## config.mk

```make
export PLATFORM = ihp-sg13g2
export DESIGN_NAME = projectile_ctrl
export DESIGN_NICKNAME = d
export VERILOG_FILES = /design/src/rtl/projectile_pkg.sv /design/src/rtl/shot_fsm.sv /design/src/rtl/projectile_ctrl.sv
export SDC_FILE = /design/constraint.sdc
export NUM_CORES = 1
export LEC_CHECK = 0
export ABC_AREA = 1
export BUFFER_PORTS_ARGS = -buffer_cell sg13g2_buf_2
export CAP_MARGIN = 30
export CORE_ASPECT_RATIO = 1.75
export CORE_UTILIZATION = 50
export DETAILED_ROUTE_END_ITERATION = 12
export PLACE_DENSITY = 0.81
export SYNTH_ARGS = -nofsm -noshare
export SYNTH_HDL_FRONTEND = slang
export SYNTH_HIERARCHICAL = 1
export SYNTH_SLANG_ARGS = --single-unit
```

## constraint.sdc

```tcl
create_clock -name frame_clk -period 1.35 [get_ports frame_clk]
set_clock_uncertainty 0.1 [all_clocks]
set_input_delay 0.135 -clock frame_clk [delete_from_list [all_inputs] [get_ports frame_clk]]
set_output_delay 0.135 -clock frame_clk [all_outputs]
set_load 0.03 [all_outputs]
```

## src/rtl/projectile_pkg.sv

```systemverilog
// projectile_pkg
// Shared types and default constants for the fireball launch controller.
// shot_state_t : per-player shot sequencing state (2-bit)
// CNT_W        : width of the per-channel frame counter
// *_DEF        : default values for the projectile_ctrl parameters
package projectile_pkg;

  typedef enum logic [1:0] {
    IDLE     = 2'd0,
    WINDUP   = 2'd1,
    FLYING   = 2'd2,
    COOLDOWN = 2'd3
  } shot_state_t;

  localparam int CNT_W             = 8;
  localparam int X_W               = 10;
  localparam int WINDUP_FRAMES_DEF   = 6;
  localparam int COOLDOWN_FRAMES_DEF = 30;
  localparam int MAX_FLIGHT_DEF      = 160;
  localparam int X_EDGE_DEF          = 630;

endpackage

```

## src/rtl/shot_fsm.sv

```systemverilog
// shot_fsm
// One player's shot sequencer: IDLE -> WINDUP -> FLYING -> COOLDOWN -> IDLE.
// Ports:
//   frame_clk     : one tick per video frame
//   Reset         : asynchronous, active-high
//   startscreen   : menu active, forces IDLE (highest priority)
//   shoot         : level fire key, only a rising edge launches
//   ballcollision : ball overlaps opponent (honoured in FLYING only)
//   BallX         : ball X from the motion block
//   flying/windup/ready : registered state decodes
//   hit           : one-frame pulse when a flight ends by collision
module shot_fsm
  import projectile_pkg::*;
#(
  parameter int WINDUP_FRAMES   = WINDUP_FRAMES_DEF,
  parameter int COOLDOWN_FRAMES = COOLDOWN_FRAMES_DEF,
  parameter int MAX_FLIGHT      = MAX_FLIGHT_DEF,
  parameter int X_EDGE          = X_EDGE_DEF
) (
  input  logic           frame_clk,
  input  logic           Reset,
  input  logic           startscreen,
  input  logic           shoot,
  input  logic           ballcollision,
  input  logic [X_W-1:0] BallX,
  output logic           flying,
  output logic           windup,
  output logic           hit,
  output logic           ready
);

  localparam logic [CNT_W-1:0] WIND_LD     = CNT_W'(WINDUP_FRAMES - 1);
  localparam logic [CNT_W-1:0] COOL_LD     = CNT_W'(COOLDOWN_FRAMES - 1);
  localparam logic [CNT_W-1:0] FLIGHT_LAST = CNT_W'(MAX_FLIGHT - 1);
  localparam logic [X_W-1:0]   EDGE        = X_W'(X_EDGE);

  shot_state_t      state, nxt_state;
  logic [CNT_W-1:0] cnt, nxt_cnt;
  logic             shoot_q;
  logic             nxt_hit;
  logic             off_screen;

  // A ball wrapping left past 0 reads as >= 1019, so one unsigned compare
  // catches both edges. The first two flight frames are skipped because the
  // motion block still reports the previous position.
  assign off_screen = (BallX > EDGE) && (cnt >= CNT_W'(2));

  always_comb begin
    nxt_state = state;
    nxt_cnt   = cnt;
    nxt_hit   = 1'b0;
    if (startscreen) begin
      nxt_state = IDLE;
      nxt_cnt   = '0;
    end else begin
      case (state)
        IDLE: begin
          if (shoot && !shoot_q) begin
            nxt_state = WINDUP;
            nxt_cnt   = WIND_LD;
          end
        end
        WINDUP: begin
          if (cnt == '0) begin
            nxt_state = FLYING;
            nxt_cnt   = '0;
          end else begin
            nxt_cnt = cnt - 1'b1;
          end
        end
        FLYING: begin
          if (ballcollision || off_screen || (cnt == FLIGHT_LAST)) begin
            nxt_state = COOLDOWN;
            nxt_cnt   = COOL_LD;
            nxt_hit   = ballcollision;  // collision wins over edge/timeout
          end else if (cnt != '1) begin
            nxt_cnt = cnt + 1'b1;
          end
        end
        COOLDOWN: begin
          if (cnt == '0) nxt_state = IDLE;
          else           nxt_cnt   = cnt - 1'b1;
        end
        default: begin
          nxt_state = IDLE;
          nxt_cnt   = '0;
        end
      endcase
    end
  end

  // Outputs are registered from the next state so they line up with state.
  always_ff @(posedge frame_clk or posedge Reset) begin
    if (Reset) begin
      state   <= IDLE;
      cnt     <= '0;
      shoot_q <= 1'b0;
      flying  <= 1'b0;
      windup  <= 1'b0;
      hit     <= 1'b0;
      ready   <= 1'b1;
    end else begin
      state   <= nxt_state;
      cnt     <= nxt_cnt;
      shoot_q <= shoot;
      flying  <= (nxt_state == FLYING);
      windup  <= (nxt_state == WINDUP);
      hit     <= nxt_hit;
      ready   <= (nxt_state == IDLE);
    end
  end

endmodule

```

## src/rtl/projectile_ctrl.sv

```systemverilog
// projectile_ctrl
// Two independent fireball launch channels (player 1 and player 2).
// Ports:
//   frame_clk, Reset (async, active-high), startscreen
//   shoot/shoot2, ballcollision/ballcollision2, BallX/BallX2 : per-player inputs
//   flying/flying2, windup/windup2, hit/hit2, ready/ready2   : per-player outputs
module projectile_ctrl
  import projectile_pkg::*;
#(
  parameter int WINDUP_FRAMES   = WINDUP_FRAMES_DEF,
  parameter int COOLDOWN_FRAMES = COOLDOWN_FRAMES_DEF,
  parameter int MAX_FLIGHT      = MAX_FLIGHT_DEF,
  parameter int X_EDGE          = X_EDGE_DEF
) (
  input  logic       frame_clk,
  input  logic       Reset,
  input  logic       startscreen,
  input  logic       shoot,
  input  logic       shoot2,
  input  logic       ballcollision,
  input  logic       ballcollision2,
  input  logic [9:0] BallX,
  input  logic [9:0] BallX2,
  output logic       flying,
  output logic       flying2,
  output logic       windup,
  output logic       windup2,
  output logic       hit,
  output logic       hit2,
  output logic       ready,
  output logic       ready2
);

  shot_fsm #(
    .WINDUP_FRAMES(WINDUP_FRAMES), .COOLDOWN_FRAMES(COOLDOWN_FRAMES),
    .MAX_FLIGHT(MAX_FLIGHT), .X_EDGE(X_EDGE)
  ) u_ch1 (
    .frame_clk(frame_clk), .Reset(Reset), .startscreen(startscreen),
    .shoot(shoot), .ballcollision(ballcollision), .BallX(BallX),
    .flying(flying), .windup(windup), .hit(hit), .ready(ready)
  );

  shot_fsm #(
    .WINDUP_FRAMES(WINDUP_FRAMES), .COOLDOWN_FRAMES(COOLDOWN_FRAMES),
    .MAX_FLIGHT(MAX_FLIGHT), .X_EDGE(X_EDGE)
  ) u_ch2 (
    .frame_clk(frame_clk), .Reset(Reset), .startscreen(startscreen),
    .shoot(shoot2), .ballcollision(ballcollision2), .BallX(BallX2),
    .flying(flying2), .windup(windup2), .hit(hit2), .ready(ready2)
  );

endmodule

```

==> results of run 1 <==
-- flip-flops by register name, summed over array words and instances (netlist names) --
name	cells
u_ch2/cnt	8
u_ch1/flying	1
u_ch2/shoot_q	1
u_ch1/cnt	8
u_ch1/windup	1
u_ch1/state	2
u_ch2/hit	1
u_ch2/state	2
u_ch1/hit	1
u_ch2/flying	1
u_ch2/ready	1
u_ch1/shoot_q	1
u_ch1/ready	1
u_ch2/windup	1
-- layout by cell type, fill, tap and decap left out --
cell | netlist | routed
buf_1 | 0 | 55
nand2_1 | 71 | 53
inv_1 | 42 | 43
buf_2 | 0 | 42
nand3_1 | 37 | 37
nand2_2 | 6 | 24
dfrbpq_1 | 30 | 22
nor2_1 | 24 | 19
o21ai_1 | 16 | 16
xnor2_1 | 12 | 12
a21oi_1 | 12 | 11
nor2b_1 | 11 | 10
buf_4 | 1 | 9
nor2_2 | 4 | 9
dfrbpq_2 | 0 | 8
nand2b_1 | 6 | 6
nor3_2 | 3 | 5
dlygate4sd3_1 | 0 | 4
a22oi_1 | 4 | 4
nor3_1 | 5 | 3
nand3b_1 | 3 | 3
inv_4 | 2 | 2
inv_2 | 1 | 2
nor2b_2 | 1 | 2
a21o_1 | 2 | 2
or2_1 | 1 | 1
nand4_1 | 1 | 1
a21oi_2 | 0 | 1
xor2_1 | 1 | 1
buf_8 | 0 | 1
and3_1 | 1 | 1
-- cells in the mapped netlist --
master | instances | share of area (%)
nand2_1 | 71 | 14
inv_1 | 42 | 6.1
nand3_1 | 37 | 9.0
dfrbpq_1 | 30 | 40
nor2_1 | 24 | 4.7
o21ai_1 | 16 | 3.9
a21oi_1 | 12 | 2.9
xnor2_1 | 12 | 4.7
nor2b_1 | 11 | 2.7
nand2_2 | 6 | 1.8
nand2b_1 | 6 | 1.5
nor3_1 | 5 | 1.2
a22oi_1 | 4 | 1.2
nor2_2 | 4 | 1.2
nand3b_1 | 3 | 1.0
nor3_2 | 3 | 1.3
a21o_1 | 2 | 0.68
inv_4 | 2 | 0.59
and3_1 | 1 | 0.34
buf_4 | 1 | 0.39
inv_2 | 1 | 0.20
nand4_1 | 1 | 0.29
nor2b_2 | 1 | 0.34
or2_1 | 1 | 0.24
xor2_1 | 1 | 0.39
-- per-stage QoR --
step	hold slack, ns	util, %	setup slack (ns)	TNS, ns	std cells
floorplan	0.06723	-	0.01814	0	297
global placement	0.1365	61.99	0.04284	0	382
detailed placement	0.1362	61.99	-0.02853	-0.1164	382
CTS	0.02109	65.44	0.0002166	0	401
global route	0.02118	68.12	-0.1916	-1.761	409
finish	0.04097	68.12	-0.1002	-0.5653	409
-- per-layer routing --
metal | share of wire, % | GRT usage (%)
Metal2 | 57 | 24.98
Metal3 | 31 | 8.537
Metal4 | 12 | 0.7665
Metal5 | 0 | 0
-- worst register-to-register path: stages (launching register included) --
cell,delay [ns]
dfrbpq_2,0.20
inv_4,0.03
nand2_2,0.05
nor2_2,0.08
nand2_2,0.06
nor2b_2,0.07
nand3_1,0.16
nor2_2,0.12
a21oi_2,0.04
o21ai_1,0.09
buf_1,0.13
buf_1,0.08
nand3_1,0.07
nand2_1,0.04
-- area by class of cell --
class                           instances  area, um2  area share (%)
Clock buffer                            9      130.6           2.700
Clock inverter                          2      10.89          0.2250
Inverter                               45      259.5           5.362
Multi-Input combinational cell        221       2085           43.08
Sequential cell                        30       1484           30.67
Timing Repair Buffer                  102      869.1           17.96
-- repair_timing --
item | in CTS | in global routing
resized for setup | 3 | 34
setup buffers | 4 | 10
hold buffers | 4 | 0
hold endpoints to repair | 4 | 0
pin swaps | 2 | 22
endpoints found under the setup margin | 6 | 25
gates cloned | 0 | 0
-- logic make-up after synthesis --
kind of cell    Yosys count  share of synthesized area (%)
xor+xnor                 13                          5.073
flops                    30                          39.51
compound gates           34                          8.679
simple gates            174                          39.42
buf+inv                  46                          7.317
-- power by group through the flow --
stage,clock [mW],combinational [mW],sequential (mW)
after detailed placement,0,1.49,1.62
after CTS,0.478,1.52,1.61
after floorplan,0,0.937,1.65
final,0.467,1.68,1.62
after global routing,0.521,1.85,1.64
after global placement,0,1.44,1.61
-- final timing paths --
kind                              start           end  cells after the start
setup / recovery           u_ch1/cnt[1]  u_ch1/cnt[3]                     13
setup reg to reg           u_ch1/cnt[1]  u_ch1/cnt[3]                     13
max in group asynchronous         Reset  u_ch1/cnt[1]                      3
min in group asynchronous         Reset  u_ch2/cnt[1]                      2
hold / removal              startscreen     u_ch1/hit                      2
hold reg to reg            u_ch1/cnt[3]  u_ch1/cnt[3]                      2
==> results.cfg, run 1 <==
[clocking]
h-tree-depth = 3
clock-root-buffer = buf_4
cts_tree = done
clock_path_buffers = 2
clk_pin_slew_ns = 0.04
clock_latency_ns = 0.23
clkSinkCount = 30
cts_buffers = 9

[global_route]
grt.overflow.total = 0
gr-usage-all-layers_pct = 8.115
grt_pass1_vias = 2124
grt_pass1_wl_mm = 12.97
grt_max_degree = 9
antenna_found_initial = 0

[die]
start_util_pct = 52.36
die_w_um = 100.2
die_height_um = 149.1
row_count = 29
nWellTaps = 0
io_pins = 35
core_mm2 = 0.007103
dieArea_mm2 = 0.01494

[detailed_routing]
drtAntennaViolNets = 0
metal2_length_mm = 4.877
drtPass1Iterations = 4
post_drt_via_cell_ratio = 5.765
drt-initial-drc-count = 242
wl_mm = 8.540
route.metal4.wl_um = 990
vias = 2358
drc = 0
wl_metal3_mm = 2.672
wl_per_cell_um = 20.88

[timing]
slew_headroom_pct = 91.60
finalCritPeriodShare_pct = 107.4
rsz0062_at_grt = true
finalMaxSlewViolations = 0
min_period_ns = 1.450
max_freq_ghz = 0.6896
fanout_violations = 0
final-hold-violation-count = 0
report.final.setup_viol = 8
setup_ws_ns = -0.1002
tightest_slew_ns = 0.2105

[critical_path]
critical_path.startpoint_type = flip-flop
cp_top_family = simple AND/OR/NAND/NOR gates
crit_fanout = 3
worstPathCellList = inv_4 > nand2_2 > nor2_2 > nand2_2 > nor2b_2 > nand3_1 > nor2_2 > a21oi_2 > o21ai_1 > buf_1 > buf_1 > nand3_1 > nand2_1
slowest_stage = dfrbpq_2
critPathBufInv = 3
end_kind = flip-flop
crit_required_ns = 1.36
critPathArrivalTime_ns = 1.46
r2r_setup_slack_ns = -0.10
setup.worst_path.class = reg2reg
max_stage_delay_ns = 0.20

[yosys]
synthCells = 297
synth_seq_cells = 30
ys_types = 25
synth_nets = 324
ys_seq_area_share_pct = 39.51
synth_area_mm2 = 0.003720
syn_avg_cell_area_um2 = 12.52
ys_warn_count = 5

[pwr]
p_comb_share_pct = 44.7
p_sw_share_pct = 34.91
p_leak_nw = 165.2
p_clk_share_pct = 12.4
p_seq_share_pct = 42.9
peakVddDrop_mv = 10.93
p_total_mw = 3.768
power.density_mw_per_mm2 = 778.8
internal-power_mw = 2.453
switchingPower_mw = 1.316

[cells_and_area]
layout-drive-gt1-share_pct = 25.67
fillers = 374
fin_nets = 436
final_area_mm2 = 0.004839
area_growth_pct = 30.10
antenna_cells = 0

[placed_design]
placement.cell_area_mm2 = 0.004404
dp_hpwl_mm = 6.727
gp_congestion = 0.4815
portBuffers = 34

[worst_hold_path]
hp-class = in2reg

[run_status]
violations = setup timing
outcome = finished, violations left

[flow_run]
maxCapViolCount = 0
Note: power is estimated with default switching activity, not from simulation.
==> inputs of run 2 (changes only) <==
--- a/config.mk
+++ b/config.mk
@@ -8,10 +8,12 @@
 export ABC_AREA = 1
 export BUFFER_PORTS_ARGS = -buffer_cell sg13g2_buf_2
 export CAP_MARGIN = 30
+export CELL_PAD_IN_SITES_DETAIL_PLACEMENT = 1
+export CELL_PAD_IN_SITES_GLOBAL_PLACEMENT = 1
 export CORE_ASPECT_RATIO = 1.75
-export CORE_UTILIZATION = 50
+export CORE_UTILIZATION = 39
 export DETAILED_ROUTE_END_ITERATION = 12
-export PLACE_DENSITY = 0.81
+export PLACE_DENSITY = 0.83
 export SYNTH_ARGS = -nofsm -noshare
 export SYNTH_HDL_FRONTEND = slang
 export SYNTH_HIERARCHICAL = 1
==> run 2 against run 1 <==
  * The flow still finishes with violations (setup timing)
  * Final area grew 5.7%
  * Core utilization shrank 12 points
  * Sequential share of layout area shrank 1.6 points
  * Flip-flop and latch count is the same
  * Critical path type unchanged
  * Critical endpoint is now u_ch1/cnt[7]
  * Largest power group unchanged
  * Highest routed layer unchanged
==> results.cfg, run 2 (synthesized netlist as in run 1, its figures left out) <==
[placed_design]
dp_hpwl_mm = 7.722
gp_congestion = 0.5294
place_ws_ns = -0.07929
portBuffers = 34

[pwr]
switchingPower_mw = 1.479
p_sw_share_pct = 36.59
p_total_mw = 4.044
peakVddDrop_mv = 10.17
internal-power_mw = 2.564
p_leak_nw = 227.9
power.density_mw_per_mm2 = 790.9
p_comb_share_pct = 47.9
p_seq_share_pct = 40.4
p_clk_share_pct = 11.7

[die]
start_util_pct = 40.60
die_w_um = 108.8
nWellTaps = 0
die_height_um = 164.2
row_count = 33
dieArea_mm2 = 0.01787
io_pins = 35
core_mm2 = 0.009161

[detailed_routing]
wl_per_cell_um = 24.87
vias = 2474
drc = 0
drtPass1Iterations = 4
drtAntennaViolNets = 0
post_drt_via_cell_ratio = 5.714
drt-initial-drc-count = 133
wl_mm = 10.77

[critical_path]
crit_required_ns = 1.35
critPathArrivalTime_ns = 1.46
setup.worst_path.class = reg2reg
end_kind = flip-flop
critical_path.startpoint_type = flip-flop
crit_fanout = 3
r2r_setup_slack_ns = -0.11

[clocking]
clkSinkCount = 30
cts_tree = done
clock_path_buffers = 2
clk_pin_slew_ns = 0.04
cts_buffers = 9
clock_latency_ns = 0.22
clock-root-buffer = buf_4
h-tree-depth = 3

[timing]
setup_ws_ns = -0.1135
rsz0062_at_grt = true
finalCritPeriodShare_pct = 108.4
finalMaxSlewViolations = 0
tightest_slew_ns = 0.2721
slew_headroom_pct = 89.15
hold-worst-slack_ns = 0.02828
max_freq_ghz = 0.6833
setup-tns-final_ns = -0.7468
final-hold-violation-count = 0
min_period_ns = 1.463
report.final.setup_viol = 8
fanout_violations = 0

[run_status]
violations = setup timing
outcome = finished, violations left

[cells_and_area]
antenna_cells = 0
regArea_mm2 = 0.001486
layout-drive-gt1-share_pct = 30.02
multi_input_area_mm2 = 0.002139
fin_nets = 460
top_regs = u_ch1/cnt x8, u_ch2/cnt x8
layout_commonest_cell = buf_1
final_cell_mix = buf_1 (77), nand2_1 (45), buf_2 (42), inv_1 (38), nand3_1 (37)
area_growth_pct = 37.46
fillers = 714

[global_route]
grt_pass1_vias = 2336
grt.overflow.total = 0
grt_max_degree = 9
gr-usage-all-layers_pct = 8.134
antenna_found_initial = 0
grt_pass1_wl_mm = 15.70

[flow_run]
maxCapViolCount = 0

[worst_hold_path]
hp-class = in2reg
run 2: critical path: stages (launching register included):
cell      delay (ns)
dfrbpq_2        0.21
nand3_1         0.14
nor3_2          0.18
nand2_1         0.11
nand2_2         0.06
nor2_2          0.05
nand2_2         0.04
o21ai_1         0.10
nor2_2          0.14
buf_2           0.13
nand2_1         0.05
nand2_1         0.04
run 2: layout make-up:
type                    count  share of cell area [%]
flip-flops and latches     30                   29.06
multi-input cells         221                   41.84
clock buffers               9                   2.555
inverters                  45                   5.323
clock inverters             2                  0.2129
repair buffers            126                   21.01
run 2: power groups by stage:
stage	sequential (mW)	clock, mW	combinational, mW
finish	1.63	0.474	1.94
global route	1.65	0.525	2.13
CTS	1.62	0.481	1.62
detailed placement	1.62	0	1.55
global placement	1.61	0	1.50
floorplan	1.65	0	0.937
run 2: worst paths after layout:
kind | startpoint | endpoint | depth (start not counted)
worst max-delay path | u_ch1/cnt[0] | u_ch1/cnt[7] | 11
worst min register to register | u_ch1/cnt[3] | u_ch1/cnt[3] | 2
worst max register to register | u_ch1/cnt[0] | u_ch1/cnt[7] | 11
min in group asynchronous | Reset | u_ch1/cnt[7] | 2
worst min-delay path | ballcollision | u_ch1/hit | 3
max in group asynchronous | Reset | u_ch2/state[0] | 3
run 2: timing repair:
action,in CTS,in global routing
hold buffers,3,0
setup buffers,8,23
endpoints found under the setup margin,19,24
pin swaps,9,27
resized for setup,13,54
endpoints found under the hold margin,3,0
run 2: metal layers:
layer   wire, um  GRT usage, %  up-vias
Metal1         -             -     1247
Metal2      6749         25.84     1126
Metal3      3379         8.945      101
Metal4       638        0.4703        0
Metal5         0             0        -
run 2: stage by stage:
step	instance area, um2	std cells	util, %
final	5113	433	55.81
after global routing	5113	433	55.81
after CTS	4741	411	51.75
after detailed placement	4460	390	48.68
after global placement	4460	390	48.68
after floorplan	3720	297	-
==> inputs of run 3 (changes only) <==
==> constraint.sdc (replaced) <==
create_clock -name frame_clk -period 1.35 [get_ports frame_clk]
set_clock_uncertainty 0.1 [all_clocks]
set_input_delay 0.27 -clock frame_clk [delete_from_list [all_inputs] [get_ports frame_clk]]
set_output_delay 0.27 -clock frame_clk [all_outputs]
set_load 0.03 [all_outputs]
==> run 3 against run 2 <==
  * The flow still finishes with violations (setup timing)
  * Register-to-register slack lost 0.06 ns
  * Non-clock buffer count decreased by 1
  * First-iteration DRC count grew 98%
  * Global-route usage is 0.32 points higher
==> results.cfg, run 3 (synthesized netlist as in run 1, its figures left out) <==
[detailed_routing]
vias = 2576
drtAntennaViolNets = 0
post_drt_via_cell_ratio = 5.963
drtPass1Iterations = 4
wl_mm = 11.75
drt-initial-drc-count = 264
wl_per_cell_um = 27.20
drc = 0

[cells_and_area]
top_regs = u_ch1/cnt x8, u_ch2/cnt x8
fin_cells = 432
layout_commonest_cell = buf_1
antenna_cells = 0
layout-drive-gt1-share_pct = 28.47
final_cell_mix = buf_1 (82), nand2_1 (48), buf_2 (41), inv_1 (38), nand3_1 (37)
fin_nets = 459
area_growth_pct = 35.27
final_util_pct = 54.92

[clocking]
clock-root-buffer = buf_4
clk_pin_slew_ns = 0.04
clock_path_buffers = 2
clkSinkCount = 30
clock_latency_ns = 0.23
h-tree-depth = 3
cts_buffers = 9
cts_tree = done

[flow_run]
maxCapViolCount = 0

[timing]
max_freq_ghz = 0.6556
min_period_ns = 1.525
finalCritPeriodShare_pct = 113.0
slew_headroom_pct = 88.21
setup_ws_ns = -0.1752
finalMaxSlewViolations = 0
final-hold-violation-count = 0
tightest_slew_ns = 0.2955
report.final.setup_viol = 19
rsz0062_at_grt = true
fanout_violations = 0

[critical_path]
critPathArrivalTime_ns = 1.54
setup.worst_path.class = reg2reg
worstPathCellList = inv_4 > nand2_2 > buf_1 > buf_1 > buf_1 > buf_1 > buf_1 > buf_1 > buf_1 > buf_1 > nand2_1 > nand2_1 > a22oi_1 > nand2_1 > nand2_1 > nand2_1
end_kind = flip-flop
slowest_stage = dfrbpq_2
crit_fanout = 3
max_stage_delay_ns = 0.22
crit_required_ns = 1.36
crit_top_cell = buf_1
critical_path.startpoint_type = flip-flop

[pwr]
p_leak_nw = 228.4
peakVddDrop_mv = 6.472
power.density_mw_per_mm2 = 817.1
p_total_mw = 4.111

[die]
dieArea_mm2 = 0.01787
nWellTaps = 0
die_height_um = 164.2
core_mm2 = 0.009161
io_pins = 35
start_util_pct = 40.60
die_w_um = 108.8
row_count = 33

[run_status]
outcome = finished, violations left
violations = setup timing

[placed_design]
dpl.cell_count = 393
portBuffers = 34
dp_hpwl_mm = 7.829
gp_congestion = 0.5152

[global_route]
grt_pass1_wl_mm = 16.22
antenna_found_initial = 0
gr-usage-all-layers_pct = 8.459
grt_pass1_vias = 2419
grt.overflow.total = 0
grt_max_degree = 9

[worst_hold_path]
hp-class = in2reg
run 3: layout make-up:
type                    instances  area [um2]
inverters                      45       268.5
fillers                       722        4130
multi-input cells             221        2132
clock buffers                   9       130.6
flip-flops and latches         30        1484
clock inverters                 2       10.89
repair buffers                125        1005
run 3: routing by layer:
layer	routed length, um	share of wire [%]	up-vias	track usage [%]
Metal2	6933	59	1180	27.05
Metal1	-	-	1250	-
Metal3	3595	31	146	9.005
Metal4	1220	10	0	0.7192
Metal5	0	0	-	0
run 3: worst max-delay path: cells and delay by family, from the launching register on:
kind / cells / cell delay [ns]
DFF: 1 / 0.22
buffers and inverters: 9 / 0.65
and+or+nand+nor: 6 / 0.35
AOI/OAI and AO/OA: 1 / 0.10
run 3: through the flow:
step / hold WS, ns / worst slack (ns) / cell area [um2] / setup TNS [ns]
4_1_cts: 0.03328 / -0.03190 / 4805 / -0.1462
3_5_place_dp: 0.2054 / -0.1146 / 4483 / -1.119
6_report: 0.03991 / -0.1752 / 5031 / -1.064
5_1_grt: 0.01319 / -0.2443 / 5031 / -3.254
3_3_place_gp: 0.1972 / -0.1227 / 4483 / -0.8724
2_1_floorplan: 0.1851 / 0.01814 / 3720 / 0
run 3: worst paths after layout:
check | from | endpoint | slack (ns) | cells past startpoint
worst max-delay path | u_ch1/cnt[1] | u_ch1/cnt[2] | -0.18 | 16
worst min-delay path | shoot | u_ch1/shoot_q | 0.04 | 1
worst max register to register | u_ch1/cnt[1] | u_ch1/cnt[2] | -0.18 | 16
worst min register to register | u_ch1/cnt[3] | u_ch1/cnt[3] | 0.22 | 2
max in group asynchronous | Reset | u_ch2/cnt[1] | 0.53 | 3
min in group asynchronous | Reset | u_ch1/flying | 0.34 | 2
run 3: power by group:
| group | internal, mW | switching, mW | total, mW |
|---|---|---|---|
| Clock | 0.248 | 0.237 | 0.485 |
| Sequential | 1.51 | 0.125 | 1.64 |
| Combinational | 0.791 | 1.20 | 1.99 |
| Total | 2.55 | 1.56 | 4.11 |
run 3: timing repair:
action,in CTS,in global routing
setup buffers,20,11
gates cloned,0,0
resized for setup,12,45
pin swaps,10,25
hold buffers,0,0
setup endpoints to repair,21,25
